<file path="config.mk">
export PLATFORM = ihp-sg13g2
export DESIGN_NAME = demux_1x4_stream_flat
export DESIGN_NICKNAME = d
export VERILOG_FILES = /design/src/rtl/demux_1x4_stream_pkg.sv /design/src/rtl/demux_1x4_stream_if.sv /design/src/rtl/demux_1x4_stream_slot.sv /design/src/rtl/demux_1x4_stream.sv /design/src/flat_wrapper.sv
export SDC_FILE = /design/constraint.sdc
export NUM_CORES = 1
export LEC_CHECK = 0
export BUFFER_PORTS_ARGS = -buffer_cell sg13g2_buf_2
export CORE_MARGIN = 20
export CORE_UTILIZATION = 47
export DETAILED_ROUTE_END_ITERATION = 12
export PLACE_DENSITY = 0.76
export SETUP_SLACK_MARGIN = 0.1
export SLEW_MARGIN = 20
export SYNTH_ARGS = -nofsm -noshare
export SYNTH_HDL_FRONTEND = slang
export SYNTH_SLANG_ARGS = --single-unit
</file>
<file path="constraint.sdc">
create_clock -name clk_in -period 1 [get_ports clk_in]
set_clock_uncertainty 0.05 [all_clocks]
set_input_delay 0 -clock clk_in [delete_from_list [all_inputs] [get_ports clk_in]]
set_output_delay 0 -clock clk_in [all_outputs]
set_load 0.02 [all_outputs]
</file>
<file path="src/rtl/demux_1x4_stream_pkg.sv">
// Shared types for the 1:4 stream demux: channel indices, slot states, stats width.
// Latency: n/a. Backpressure: n/a.
package demux_pkg;

  localparam int CH_NUM = 4;
  localparam int SEL_W  = 2;
  localparam int CNT_W  = 16;

  typedef enum logic [SEL_W-1:0] {
    CH_A = 2'd0,
    CH_B = 2'd1,
    CH_C = 2'd2,
    CH_D = 2'd3
  } ch_e;

  typedef enum logic {
    SLOT_EMPTY = 1'b0,
    SLOT_FULL  = 1'b1
  } slot_state_e;

  function automatic logic [CH_NUM-1:0] sel_onehot(input logic [SEL_W-1:0] sel);
    logic [CH_NUM-1:0] v;
    v      = '0;
    v[sel] = 1'b1;
    return v;
  endfunction

endpackage

</file>
<file path="src/rtl/demux_1x4_stream_if.sv">
// Stream bundle for the 1:4 demux: one upstream port and four downstream channels.
// Latency: n/a. Backpressure: valid/ready on the input and on every channel.
interface demux_1x4_stream_if #(
  parameter int DATA_W = 8
) ();

  logic [1:0]        sel_in;
  logic [DATA_W-1:0] data_in;
  logic              valid_in;
  logic              ready_out;
  logic [DATA_W-1:0] a_out;
  logic [DATA_W-1:0] b_out;
  logic [DATA_W-1:0] c_out;
  logic [DATA_W-1:0] d_out;
  logic [3:0]        valid_out;
  logic [3:0]        ready_in;

  // Upstream producer plus downstream consumers.
  modport master (
    output sel_in, data_in, valid_in, ready_in,
    input  ready_out, a_out, b_out, c_out, d_out, valid_out
  );

  modport slave (
    input  sel_in, data_in, valid_in, ready_in,
    output ready_out, a_out, b_out, c_out, d_out, valid_out
  );

endinterface

</file>
<file path="src/rtl/demux_1x4_stream_slot.sv">
// One-entry registered output slot; optional drain counter under DEMUX_1X4_STATS_EN.
// Latency: 1 cycle load-to-valid. Backpressure: holds data/valid until rdy; reloads on same-cycle drain.
module demux_slot
  import demux_pkg::*;
#(
  parameter int DATA_W = 8
) (
  input  logic              clk,
  input  logic              rst,
  input  logic              load,
  input  logic [DATA_W-1:0] load_dat,
  input  logic              rdy,
  output logic [DATA_W-1:0] dat,
  output logic              vld,
  output logic              drained
`ifdef DEMUX_1X4_STATS_EN
  ,
  output logic [CNT_W-1:0]  cnt
`endif
);

  slot_state_e       state_q;
  slot_state_e       state_d;
  logic [DATA_W-1:0] dat_q;

  assign vld     = (state_q == SLOT_FULL);
  assign drained = vld && rdy;
  assign dat     = dat_q;

  always_ff @(posedge clk) begin
    if (rst) begin
      state_q <= SLOT_EMPTY;
    end else begin
      state_q <= state_d;
    end
  end

  // A load while FULL is only offered by the top when the slot drains that cycle.
  always_comb begin
    state_d = state_q;
    case (state_q)
      SLOT_EMPTY: if (load) state_d = SLOT_FULL;
      SLOT_FULL:  if (drained && !load) state_d = SLOT_EMPTY;
      default:    state_d = SLOT_EMPTY;
    endcase
  end

  // Data holds its last value once drained.
  always_ff @(posedge clk) begin
    if (rst) begin
      dat_q <= '0;
    end else if (load) begin
      dat_q <= load_dat;
    end
  end

`ifdef DEMUX_1X4_STATS_EN
  always_ff @(posedge clk) begin
    if (rst) begin
      cnt <= '0;
    end else if (drained) begin
      cnt <= cnt + 1'b1;
    end
  end
`endif

endmodule

</file>
<file path="src/rtl/demux_1x4_stream.sv">
// 1:4 stream demux routing each word by sel_in to a one-entry slot per channel; DEMUX_1X4_STATS_EN adds cnt_out.
// Latency: 1 cycle. Backpressure: ready_out drops only when the addressed slot is full and stalled.
module demux_1x4_stream
  import demux_pkg::*;
#(
  parameter int DATA_W = 8
) (
  input  logic                    clk_in,
  input  logic                    rst_in,
  demux_1x4_stream_if.slave       bus
`ifdef DEMUX_1X4_STATS_EN
  ,
  output logic [CH_NUM*CNT_W-1:0] cnt_out
`endif
);

  logic [DATA_W-1:0] slot_dat [CH_NUM];
  logic [CH_NUM-1:0] slot_vld;
  logic [CH_NUM-1:0] slot_drained;
  logic [CH_NUM-1:0] load;
  logic              ready;
  logic              accept;
`ifdef DEMUX_1X4_STATS_EN
  logic [CNT_W-1:0]  slot_cnt [CH_NUM];
`endif

  // A full slot can take a new word only in the cycle it drains; never depends on valid_in.
  assign ready  = !rst_in && (!slot_vld[bus.sel_in] || slot_drained[bus.sel_in]);
  assign accept = bus.valid_in && ready;
  assign load   = accept ? sel_onehot(bus.sel_in) : '0;

  for (genvar i = 0; i < CH_NUM; i++) begin : g_slot
    demux_slot #(
      .DATA_W (DATA_W)
    ) u_slot (
      .clk      (clk_in),
      .rst      (rst_in),
      .load     (load[i]),
      .load_dat (bus.data_in),
      .rdy      (bus.ready_in[i]),
      .dat      (slot_dat[i]),
      .vld      (slot_vld[i]),
      .drained  (slot_drained[i])
`ifdef DEMUX_1X4_STATS_EN
      ,
      .cnt      (slot_cnt[i])
`endif
    );
`ifdef DEMUX_1X4_STATS_EN
    assign cnt_out[i*CNT_W +: CNT_W] = slot_cnt[i];
`endif
  end

  assign bus.ready_out = ready;
  assign bus.valid_out = slot_vld;
  assign bus.a_out     = slot_dat[CH_A];
  assign bus.b_out     = slot_dat[CH_B];
  assign bus.c_out     = slot_dat[CH_C];
  assign bus.d_out     = slot_dat[CH_D];

  // Upstream must hold a stalled word until it is taken.
  a_stall_stable: assert property (
    @(posedge clk_in) disable iff (rst_in)
    (bus.valid_in && !ready) |=> (bus.valid_in && $stable(bus.sel_in) && $stable(bus.data_in))
  );

  a_one_load: assert property (
    @(posedge clk_in) disable iff (rst_in) $onehot0(load)
  );

endmodule

</file>
<file path="src/flat_wrapper.sv">
// flat-port wrapper written by rule: the top's interface ports become plain ports
module demux_1x4_stream_flat import demux_pkg::*;
#(
  parameter int DATA_W = 8
)
  (clk_in, rst_in, bus_sel_in, bus_data_in, bus_valid_in, bus_ready_in, bus_ready_out, bus_a_out, bus_b_out, bus_c_out, bus_d_out, bus_valid_out);
  demux_1x4_stream_if #(.DATA_W(DATA_W)) bus_i ();
  input  logic clk_in;
  input  logic rst_in;
  input wire logic [$bits(bus_i.sel_in)-1:0] bus_sel_in;
  input wire logic [$bits(bus_i.data_in)-1:0] bus_data_in;
  input wire logic [$bits(bus_i.valid_in)-1:0] bus_valid_in;
  input wire logic [$bits(bus_i.ready_in)-1:0] bus_ready_in;
  output wire logic [$bits(bus_i.ready_out)-1:0] bus_ready_out;
  output wire logic [$bits(bus_i.a_out)-1:0] bus_a_out;
  output wire logic [$bits(bus_i.b_out)-1:0] bus_b_out;
  output wire logic [$bits(bus_i.c_out)-1:0] bus_c_out;
  output wire logic [$bits(bus_i.d_out)-1:0] bus_d_out;
  output wire logic [$bits(bus_i.valid_out)-1:0] bus_valid_out;
  assign bus_i.sel_in = bus_sel_in;
  assign bus_i.data_in = bus_data_in;
  assign bus_i.valid_in = bus_valid_in;
  assign bus_i.ready_in = bus_ready_in;
  assign bus_ready_out = bus_i.ready_out;
  assign bus_a_out = bus_i.a_out;
  assign bus_b_out = bus_i.b_out;
  assign bus_c_out = bus_i.c_out;
  assign bus_d_out = bus_i.d_out;
  assign bus_valid_out = bus_i.valid_out;
  demux_1x4_stream #(.DATA_W(DATA_W)) u_core (.clk_in(clk_in), .rst_in(rst_in), .bus(bus_i));
endmodule
</file>
### Yosys cells after proc, flatten, opt, wreduce, memory -nomap -nowiden

Index checks and enable logic that the tools add are counted.

| cells by class | value |
|---|---|
| order comparisons | 2 |
| multiplexer cells | 19 |
| bitwise gates (word level) | 4 |
| reduce and logical (&&, ||, !) cells | 18 |

Operator list:

| kind | number |
|---|---|
| 1-bit logical AND | 11 |
| 1-bit 2-to-1 mux | 11 |
| 1-bit case mux with 2 select lines | 4 |
| 1-bit zero test | 6 |
| 1-bit binary-select mux with 2-bit select | 2 |
| 4-bit 2-to-1 mux | 1 |
| 1-bit inverter | 4 |
| 2-bit by 3-bit < comparator with 1-bit output, second input constant | 1 |
| 1-bit demux with 2-bit select | 1 |
| 2-bit by 1-bit greater-or-equal comparator with 1-bit output, second input constant | 1 |
| 1-bit logical OR | 1 |

| word-level totals | value |
|---|---|
| flip-flop bits (word level) | 36 |
| input port bits | 17 |
| output and inout bits | 37 |
| logic and storage cells | 51 |

### Depth between registers and ports, before layout

Gate-level depths: netlist of run 1.

| logic depth | value |
|---|---|
| word-level depth | 11 |
| depth in mapped cells | 5 |
| gate-level depth less buffers | 4 |

### Hierarchy

From an unflattened synthesis of run 1, not the netlist that was laid out.

| second synthesis, totals | value |
|---|---|
| cell total of the unflattened synthesis | 174 |
| area total of the unflattened synthesis | 3030.0 µm² |

By module, submodules not included:

| module | instances | cells an instance | area each (µm²) | seq. area each (µm²) |
|---|---|---|---|---|
| demux_slot | 4 | 39 | 713.1 | 440.9 |
| demux_1x4_stream | 1 | 18 | 177.8 | 0.0 |

### Least setup slack after synthesis of run 1

No wires, ideal clock.

| timing path | value |
|---|---|
| kind | reg-to-reg |
| start point | register u_core.g_slot[0].u_slot.state_q |
| end point | register u_core.g_slot[0].u_slot.dat_q[0] |
| library setup time | 122 ps |
| arrival | 864 ps |
| data required time | 828 ps |
| setup slack | -36 ps |
| stages on the path, launching flop included | 6 |
| buffers on the path | 1 |
| period minus slack after synthesis | 1036 ps |
| cells stage by stage | dfrbpq_1 and2_1 mux4_1 o21ai_1 buf_4 mux2_1 |

| on the way | value |
|---|---|
| word-level cells in the longest chain between the ends | 7 |
| elaborated cells on any way between the ends | 10 |
| those cells by class | 5 x mux; 5 x reduce/logical |

RTL lines:

| what | RTL line | RTL |
|---|---|---|
| from (decl) | demux_1x4_stream_slot.sv:22 | `slot_state_e state_q;` |
| from (signal assigned) | demux_1x4_stream_slot.sv:34 | `state_q <= state_d;` |
| 1-bit binary-select mux with 2-bit select or 1-bit logical AND (tied branches) | demux_1x4_stream.sv:28, demux_1x4_stream_slot.sv:27 |  |
| 1-bit 2-to-1 mux (implied by the code) or 1-bit binary-select mux with 2-bit select (tied branches) | demux_1x4_stream.sv:28 | `assign ready = !rst_in && (!slot_vld[bus.sel_in] \|\| slot_drained[bus.sel_in]);` |
| 1-bit zero test or 1-bit 2-to-1 mux (tied branches) | demux_1x4_stream.sv:28 |  |
| 1-bit logical OR * | demux_1x4_stream.sv:28 |  |
| 1-bit logical AND * | demux_1x4_stream.sv:28 |  |
| 1-bit logical AND * | demux_1x4_stream.sv:29 | `assign accept = bus.valid_in && ready;` |
| 4-bit 2-to-1 mux * | demux_1x4_stream.sv:30 | `assign load = accept ? sel_onehot(bus.sel_in) : '0;` |
| to (signal assigned) | demux_1x4_stream_slot.sv:53 | `dat_q <= load_dat;` |
| to (decl) | demux_1x4_stream_slot.sv:24 | `logic [DATA_W-1:0] dat_q;` |

Every way passes the cells marked *; elsewhere a longest branch is shown, timed or not. The select of a mux whose other input is x is not followed.
A chain may end at the register's enable or synchronous reset.

### Worst setup path after layout of run 1

| timing path | value |
|---|---|
| start point | register u_core.g_slot[1].u_slot.state_q |
| end point | register u_core.g_slot[2].u_slot.dat_q[1] |

| on the way | value |
|---|---|
| word-level cells in the longest chain between the ends | 7 |
| elaborated cells on any way between the ends | 10 |
| those cells by class | 5 x mux; 5 x reduce/logical |

RTL lines:

| what | RTL line |
|---|---|
| from (decl) | demux_1x4_stream_slot.sv:22 |
| from (signal assigned) | demux_1x4_stream_slot.sv:34 |
| 1-bit binary-select mux with 2-bit select or 1-bit logical AND (tied branches) | demux_1x4_stream.sv:28, demux_1x4_stream_slot.sv:27 |
| 1-bit 2-to-1 mux (implied by the code) or 1-bit binary-select mux with 2-bit select (tied branches) | demux_1x4_stream.sv:28 |
| 1-bit zero test or 1-bit 2-to-1 mux (tied branches) | demux_1x4_stream.sv:28 |
| 1-bit logical OR * | demux_1x4_stream.sv:28 |
| 1-bit logical AND * | demux_1x4_stream.sv:28 |
| 1-bit logical AND * | demux_1x4_stream.sv:29 |
| 4-bit 2-to-1 mux * | demux_1x4_stream.sv:30 |
| to (signal assigned) | demux_1x4_stream_slot.sv:53 |
| to (decl) | demux_1x4_stream_slot.sv:24 |

Marks and branches as above.

==> results.sh, run 1 <==
export IMPL_status="finished, violations left"
export IMPL_violations="setup timing"
export IMPL_grt_max_degree=9
export IMPL_instances_no_fill=278
export IMPL_grt_pass1_vias=1450
export IMPL_die_h_um=121
export IMPL_htree_num_levels=3
export IMPL_final_util=0.719
export IMPL_cts_tree="done"
export IMPL_yosysSeqAreaShare=0.573
export IMPL_relSlewSlack=0.912
export IMPL_worstRegToRegCells=6
export IMPL_core_area_um2=6100
export IMPL_path_clk_slew_ns=0.04
export IMPL_ios=54
export IMPL_drtAntennaViolNets=0
export IMPL_avgRoutedWirePerCell_um=22.8
export IMPL_synth_largest_area_cell="dfrbpq_1"
export IMPL_drtIter0Drc=94
export IMPL_cp_max_fo=5
export IMPL_cts_buffers=9
export IMPL_syn2layout_area_growth_pct=42.5
export IMPL_critPathLaunchType="flip-flop"
export IMPL_peakVddDrop_v=0.00472
export IMPL_hpwl_um=4660
export IMPL_diodes=0
export IMPL_place_inst=242
export IMPL_criticalPathCategory="flip-flop to flip-flop"
export IMPL_finalHoldViolCount=0
export IMPL_rsz0062_at_grt="yes"
export IMPL_synth_top_area_share=0.573
export IMPL_track_usage=0.0622
export IMPL_setup_tns_ns=-6.58
export IMPL_slew_viol_final=0
export IMPL_cp_required_ns=1.06
export IMPL_synth_seq_cells=36
export IMPL_max_freq_ghz=0.815
export IMPL_antenna_found_initial=0
export IMPL_start_util=0.505
export IMPL_die_w_um=121
export IMPL_drc=0
export IMPL_cts_sinks=36
export IMPL_die_area_um2=14600
export IMPL_startpoint="u_core.g_slot[1].u_slot.vld$_SDFF_PP0_"
export IMPL_nets=293
export IMPL_num_fill_cells=274
export IMPL_setup_viol=37
export IMPL_firstDrtPassIters=4
export IMPL_rrSetupSlack_ns=-0.23
export IMPL_powerDensity_nw_per_um2=677
export IMPL_cp_end_kind="flip-flop"
export IMPL_grt_pass1_wl_um=9560
export IMPL_place_congestion=0.522
export IMPL_well_tap_count=0
export IMPL_cap_violations=0
export IMPL_clk_latency_ns=0.22
export IMPL_yosys_top_cells_area="dfrbpq_1 (57%), mux2_1 (19%), nor2b_1 (9.4%), mux4_1 (2.5%), buf_1 (1.9%)"
export IMPL_period_share=1.23
export IMPL_rows=20
export IMPL_p_leak_nw=138
export IMPL_holdWs_ns=0.0143
export IMPL_num_vias=1332
export IMPL_arrival_ns=1.29
export IMPL_io_buffers=53
export IMPL_cts_path_max_buffers=2
export IMPL_hp_class="input port to flip-flop"
export IMPL_syn_inst=144
export IMPL_synth_area_per_cell_um2=21.4
export IMPL_cts_root_buf="buf_4"
export IMPL_critPathCapture="u_core.g_slot[2].u_slot.dat[1]$_SDFFE_PP0P_"
export IMPL_drive_gt1_frac=0.295
export IMPL_fin_crit_ns=1.23
export IMPL_fanout_violations=0
export IMPL_routed_via_density=4.79
export IMPL_rr_startpoint="u_core.g_slot[1].u_slot.vld$_SDFF_PP0_"
export IMPL_yosysUniqueCellTypes=15
export IMPL_overflow=0
export IMPL_rr_endpoint="u_core.g_slot[2].u_slot.dat[1]$_SDFFE_PP0P_"
export IMPL_tightest_slew_ns=0.221
export IMPL_worst_slack_ns=-0.227
export IMPL_ys_warn_count=1
export IMPL_wl_um=6340
export IMPL_syn_area_um2=3080
-- routing by layer --
metal,global-route usage,wire length [µm]
Metal2,0.164,3520
Metal3,0.0936,2700
Metal4,0,122
Metal5,0,0
-- layout by cell type (no fill, tap or decap) --
master and count:
dfrbpq_2 3, mux2_1 32, inv_1 9, buf_1 21
dlygate4sd3_1 12, buf_4 13, a21oi_2 4, buf_8 2
o21ai_1 4, nor2b_1 32, and2_1 4, mux4_1 2
tiehi 36, dfrbpq_1 33, nor3_1 4, inv_4 1
buf_2 59, nand2b_1 5, nor2_1 2
-- metrics by stage --
step                      power [mW]  setup WS (ns)  area, µm²
after global routing            3.08         -0.300       4380
after global placement          2.27         -0.179       3880
after detailed placement        2.28         -0.167       3880
after CTS                       2.98         -0.158       4290
after floorplan                 2.18        -0.0356       3330
final                           2.97         -0.227       4380
-- timing repair --
action                                  CTS  global route
endpoints found under the setup margin   37            37
setup buffers                             4             7
pin swaps                                 1             2
hold buffers                             12             0
hold endpoints to repair                 36             0
gates resized for setup                   8             7
-- sequential cells by signal (all words and copies together), names as in the netlist --
signal	count
u_core.g_slot.u_slot.dat	32
u_core.g_slot.u_slot.vld	4
-- worst min-delay path by stage --
stage,cells after the start,end,from
after floorplan,1,u_core.g_slot[0].u_slot.dat[0]$_SDFFE_PP0P_,bus_data_in[0]
after global placement,3,u_core.g_slot[0].u_slot.vld$_SDFF_PP0_,bus_ready_in[0]
after detailed placement,2,u_core.g_slot[2].u_slot.dat[3]$_SDFFE_PP0P_,bus_data_in[3]
after CTS,3,u_core.g_slot[3].u_slot.dat[2]$_SDFFE_PP0P_,rst_in
after global routing,3,u_core.g_slot[3].u_slot.dat[2]$_SDFFE_PP0P_,rst_in
final,3,u_core.g_slot[3].u_slot.dat[2]$_SDFFE_PP0P_,rst_in
-- critical path: stages (launching register included) --
cell      delay, ns
dfrbpq_2       0.20
and2_1         0.09
mux4_1         0.24
buf_1          0.09
o21ai_1        0.12
buf_4          0.15
mux2_1         0.16
-- kinds of logic (layout without fill, tap and decap cells) --
kind of cell / after synthesis / after routing / synth area share
flip-flops: 36 / 36 / 0.573
AND/OR/NAND/NOR: 47 / 47 / 0.137
other: 1 / 36 / 0.00236
multiplexers: 34 / 34 / 0.213
AO/OA/AOI/OAI: 8 / 8 / 0.0236
buffers and inverters: 18 / 117 / 0.0501
-- final cells by class --
class	instances	area, µm²	area share
clock inverter	4	21.8	0.00497
timing repair buffer	98	989	0.226
clock buffer	9	131	0.0298
multi-input combinational	89	1170	0.268
tie	36	261	0.0596
inverter	6	38.1	0.00869
sequential	36	1770	0.404
-- synth_stat cells --
cell type  number
tiehi           1
nand2b_1        5
mux4_1          2
nor2b_1        32
nor3_1          4
buf_4           4
mux2_1         32
o21ai_1         4
and2_1          4
inv_1           5
a21oi_1         4
buf_1           8
inv_4           1
dfrbpq_1       36
nor2_1          2
-- power breakdown --
part	internal, mW	total, mW	switching, mW
registers	2.01	2.02	0.0149
clock network	0.341	0.669	0.327
logic	0.147	0.274	0.128
total	2.50	2.97	0.470
(Power assumes the default switching activity.)
==> run 2, diff against run 1 <==
==> constraint.sdc (replaced) <==
create_clock -name clk_in -period 1.1 [get_ports clk_in]
set_clock_uncertainty 0.05 [all_clocks]
set_input_delay 0 -clock clk_in [delete_from_list [all_inputs] [get_ports clk_in]]
set_output_delay 0 -clock clk_in [all_outputs]
set_load 0.02 [all_outputs]
==> results.sh, run 2 (synthesis gave the netlist of run 1 again) <==
export IMPL_status="finished, violations left"
export IMPL_violations="setup timing"
export IMPL_hpwl_um=4830
export IMPL_tightest_slew_ns=0.163
export IMPL_track_usage=0.0612
export IMPL_rsz0062_at_grt="yes"
export IMPL_htree_num_levels=3
export IMPL_relSlewSlack=0.935
export IMPL_slew_viol_final=0
export IMPL_worstRegToRegCells=5
export IMPL_drtIter0Drc=38
export IMPL_cap_violations=0
export IMPL_totalPowerFinal_mw=2.70
export IMPL_cp_required_ns=1.15
export IMPL_nets=283
export IMPL_well_tap_count=0
export IMPL_cp_slowest_cell="mux4_1"
export IMPL_ios=54
export IMPL_hold_depth=4
export IMPL_clk_latency_ns=0.22
export IMPL_core_area_um2=6100
export IMPL_min_delay_start="rst_in"
export IMPL_rr_startpoint="u_core.g_slot[1].u_slot.vld$_SDFF_PP0_"
export IMPL_cp_end_kind="flip-flop"
export IMPL_antenna_found_initial=0
export IMPL_cts_path_max_buffers=2
export IMPL_finalHoldViolCount=0
export IMPL_die_w_um=121
export IMPL_metal4_usage=0
export IMPL_rrSetupSlack_ns=-0.07
export IMPL_powerDensity_nw_per_um2=629
export IMPL_period_share=1.06
export IMPL_gr_usage_metal3=0.0931
export IMPL_critPathBufInv=1
export IMPL_criticalPathCategory="flip-flop to flip-flop"
export IMPL_drive_gt1_frac=0.302
export IMPL_peakVddDrop_v=0.00347
export IMPL_setup_viol=31
export IMPL_crit_path_cell_trace="and2_1 -> mux4_1 -> o21ai_1 -> buf_4 -> mux2_1"
export IMPL_hp_class="input port to flip-flop"
export IMPL_cts_buffers=9
export IMPL_grt_max_degree=9
export IMPL_crit_family="multiplexers"
export IMPL_place_congestion=0.521
export IMPL_critPathLaunchType="flip-flop"
export IMPL_largest_register_ffs=32
export IMPL_overflow=0
export IMPL_fin_crit_ns=1.17
export IMPL_instances_no_fill=268
export IMPL_syn2layout_area_growth_pct=39.2
export IMPL_final_common_cell="buf_2"
export IMPL_p_leak_nw=142
export IMPL_cp_max_fo=6
export IMPL_max_freq_ghz=0.856
export IMPL_routed_via_density=4.78
export IMPL_place_inst=238
export IMPL_arrival_ns=1.22
export IMPL_worst_slack_ns=-0.0680
export IMPL_start_util=0.505
export IMPL_io_buffers=53
export IMPL_cpPeakStageDelay_ns=0.24
export IMPL_firstDrtPassIters=4
export IMPL_detailedPlace_worstSlack_ns=-0.0425
export IMPL_avgRoutedWirePerCell_um=23.3
export IMPL_cts_sinks=36
export IMPL_grt_pass1_vias=1386
export IMPL_drc=0
export IMPL_wl_um=6240
export IMPL_num_vias=1282
export IMPL_die_h_um=121
export IMPL_drtAntennaViolNets=0
export IMPL_path_clk_slew_ns=0.04
export IMPL_die_area_um2=14600
export IMPL_diodes=0
export IMPL_layout_common_cells="buf_2 (60), tiehi (36), nor2b_1 (32), mux2_1 (32), dfrbpq_1 (32)"
export IMPL_rr_endpoint="u_core.g_slot[2].u_slot.dat[1]$_SDFFE_PP0P_"
export IMPL_cts_root_buf="buf_4"
export IMPL_fanout_violations=0
export IMPL_rows=20
export IMPL_num_fill_cells=283
export IMPL_holdPathEnd="u_core.g_slot[3].u_slot.dat[5]$_SDFFE_PP0P_"
export IMPL_grt_util_metal2=0.160
export IMPL_final_util=0.702
export IMPL_grt_most_used_layer="Metal2"
export IMPL_cts_tree="done"
export IMPL_grt_pass1_wl_um=9300
## run 2: power by group
part | total (mW) | internal (mW) | switching (mW)
Combinational | 0.244 | 0.129 | 0.115
Sequential | 1.84 | 1.83 | 0.0135
Clock | 0.613 | 0.310 | 0.303
Total | 2.70 | 2.26 | 0.431
## run 2: routing by layer
metal,vias up,part of all wire,routed length (µm)
Metal5,-,0,0
Metal4,0,0.0019,12
Metal2,565,0.56,3510
Metal1,713,-,-
Metal3,4,0.43,2710
## run 2: worst max-delay path by stage
stage	from	end	slack, ns	cells past startpoint
after floorplan	u_core.g_slot[0].u_slot.vld$_SDFF_PP0_	u_core.g_slot[0].u_slot.dat[0]$_SDFFE_PP0P_	0.06	5
after global placement	u_core.g_slot[1].u_slot.vld$_SDFF_PP0_	u_core.g_slot[3].u_slot.dat[4]$_SDFFE_PP0P_	-0.04	5
after detailed placement	u_core.g_slot[3].u_slot.vld$_SDFF_PP0_	u_core.g_slot[1].u_slot.dat[4]$_SDFFE_PP0P_	-0.04	5
after CTS	u_core.g_slot[1].u_slot.vld$_SDFF_PP0_	u_core.g_slot[1].u_slot.dat[4]$_SDFFE_PP0P_	-0.06	5
after global routing	u_core.g_slot[1].u_slot.vld$_SDFF_PP0_	u_core.g_slot[1].u_slot.dat[6]$_SDFFE_PP0P_	-0.13	5
final	u_core.g_slot[1].u_slot.vld$_SDFF_PP0_	u_core.g_slot[2].u_slot.dat[1]$_SDFFE_PP0P_	-0.07	5
## run 2: repair_timing
item | in CTS | in global routing
hold endpoints to repair | 36 | 4
setup buffers | 3 | 1
gates resized for setup | 3 | 9
hold buffers | 12 | 1
pin swaps | 1 | 1
setup endpoints to repair | 37 | 37
## run 2: metrics by stage
| step | TNS [ns] | area (µm²) | hold WS [ns] |
|---|---|---|---|
| after global routing | -3.39 | 4280 | 0.175 |
| final | -1.46 | 4280 | 0.143 |
| after detailed placement | -0.691 | 3850 | 0.123 |
| after floorplan | 0 | 3330 | 0.0813 |
| after global placement | -0.482 | 3850 | 0.124 |
| after CTS | -1.18 | 4230 | -0.0510 |
## run 2: worst register-to-register path, delay by kind of cell (launching register included)
| family | cells | stage delay [ns] |
|---|---|---|
| AO/OA/AOI/OAI | 1 | 0.15 |
| buffers and inverters | 1 | 0.17 |
| flip-flops | 1 | 0.19 |
| multiplexers | 2 | 0.41 |
| AND/OR/NAND/NOR | 1 | 0.07 |
## run 2: area by class of cell
type                            count  area (µm²)  area share
Clock buffer                        9         131      0.0305
Clock inverter                      4        21.8     0.00508
Inverter                            6        38.1     0.00890
Multi-Input combinational cell     89        1170       0.274
Sequential cell                    36        1770       0.414
Tie cell                           36         261      0.0610
Timing Repair Buffer               88         887       0.207
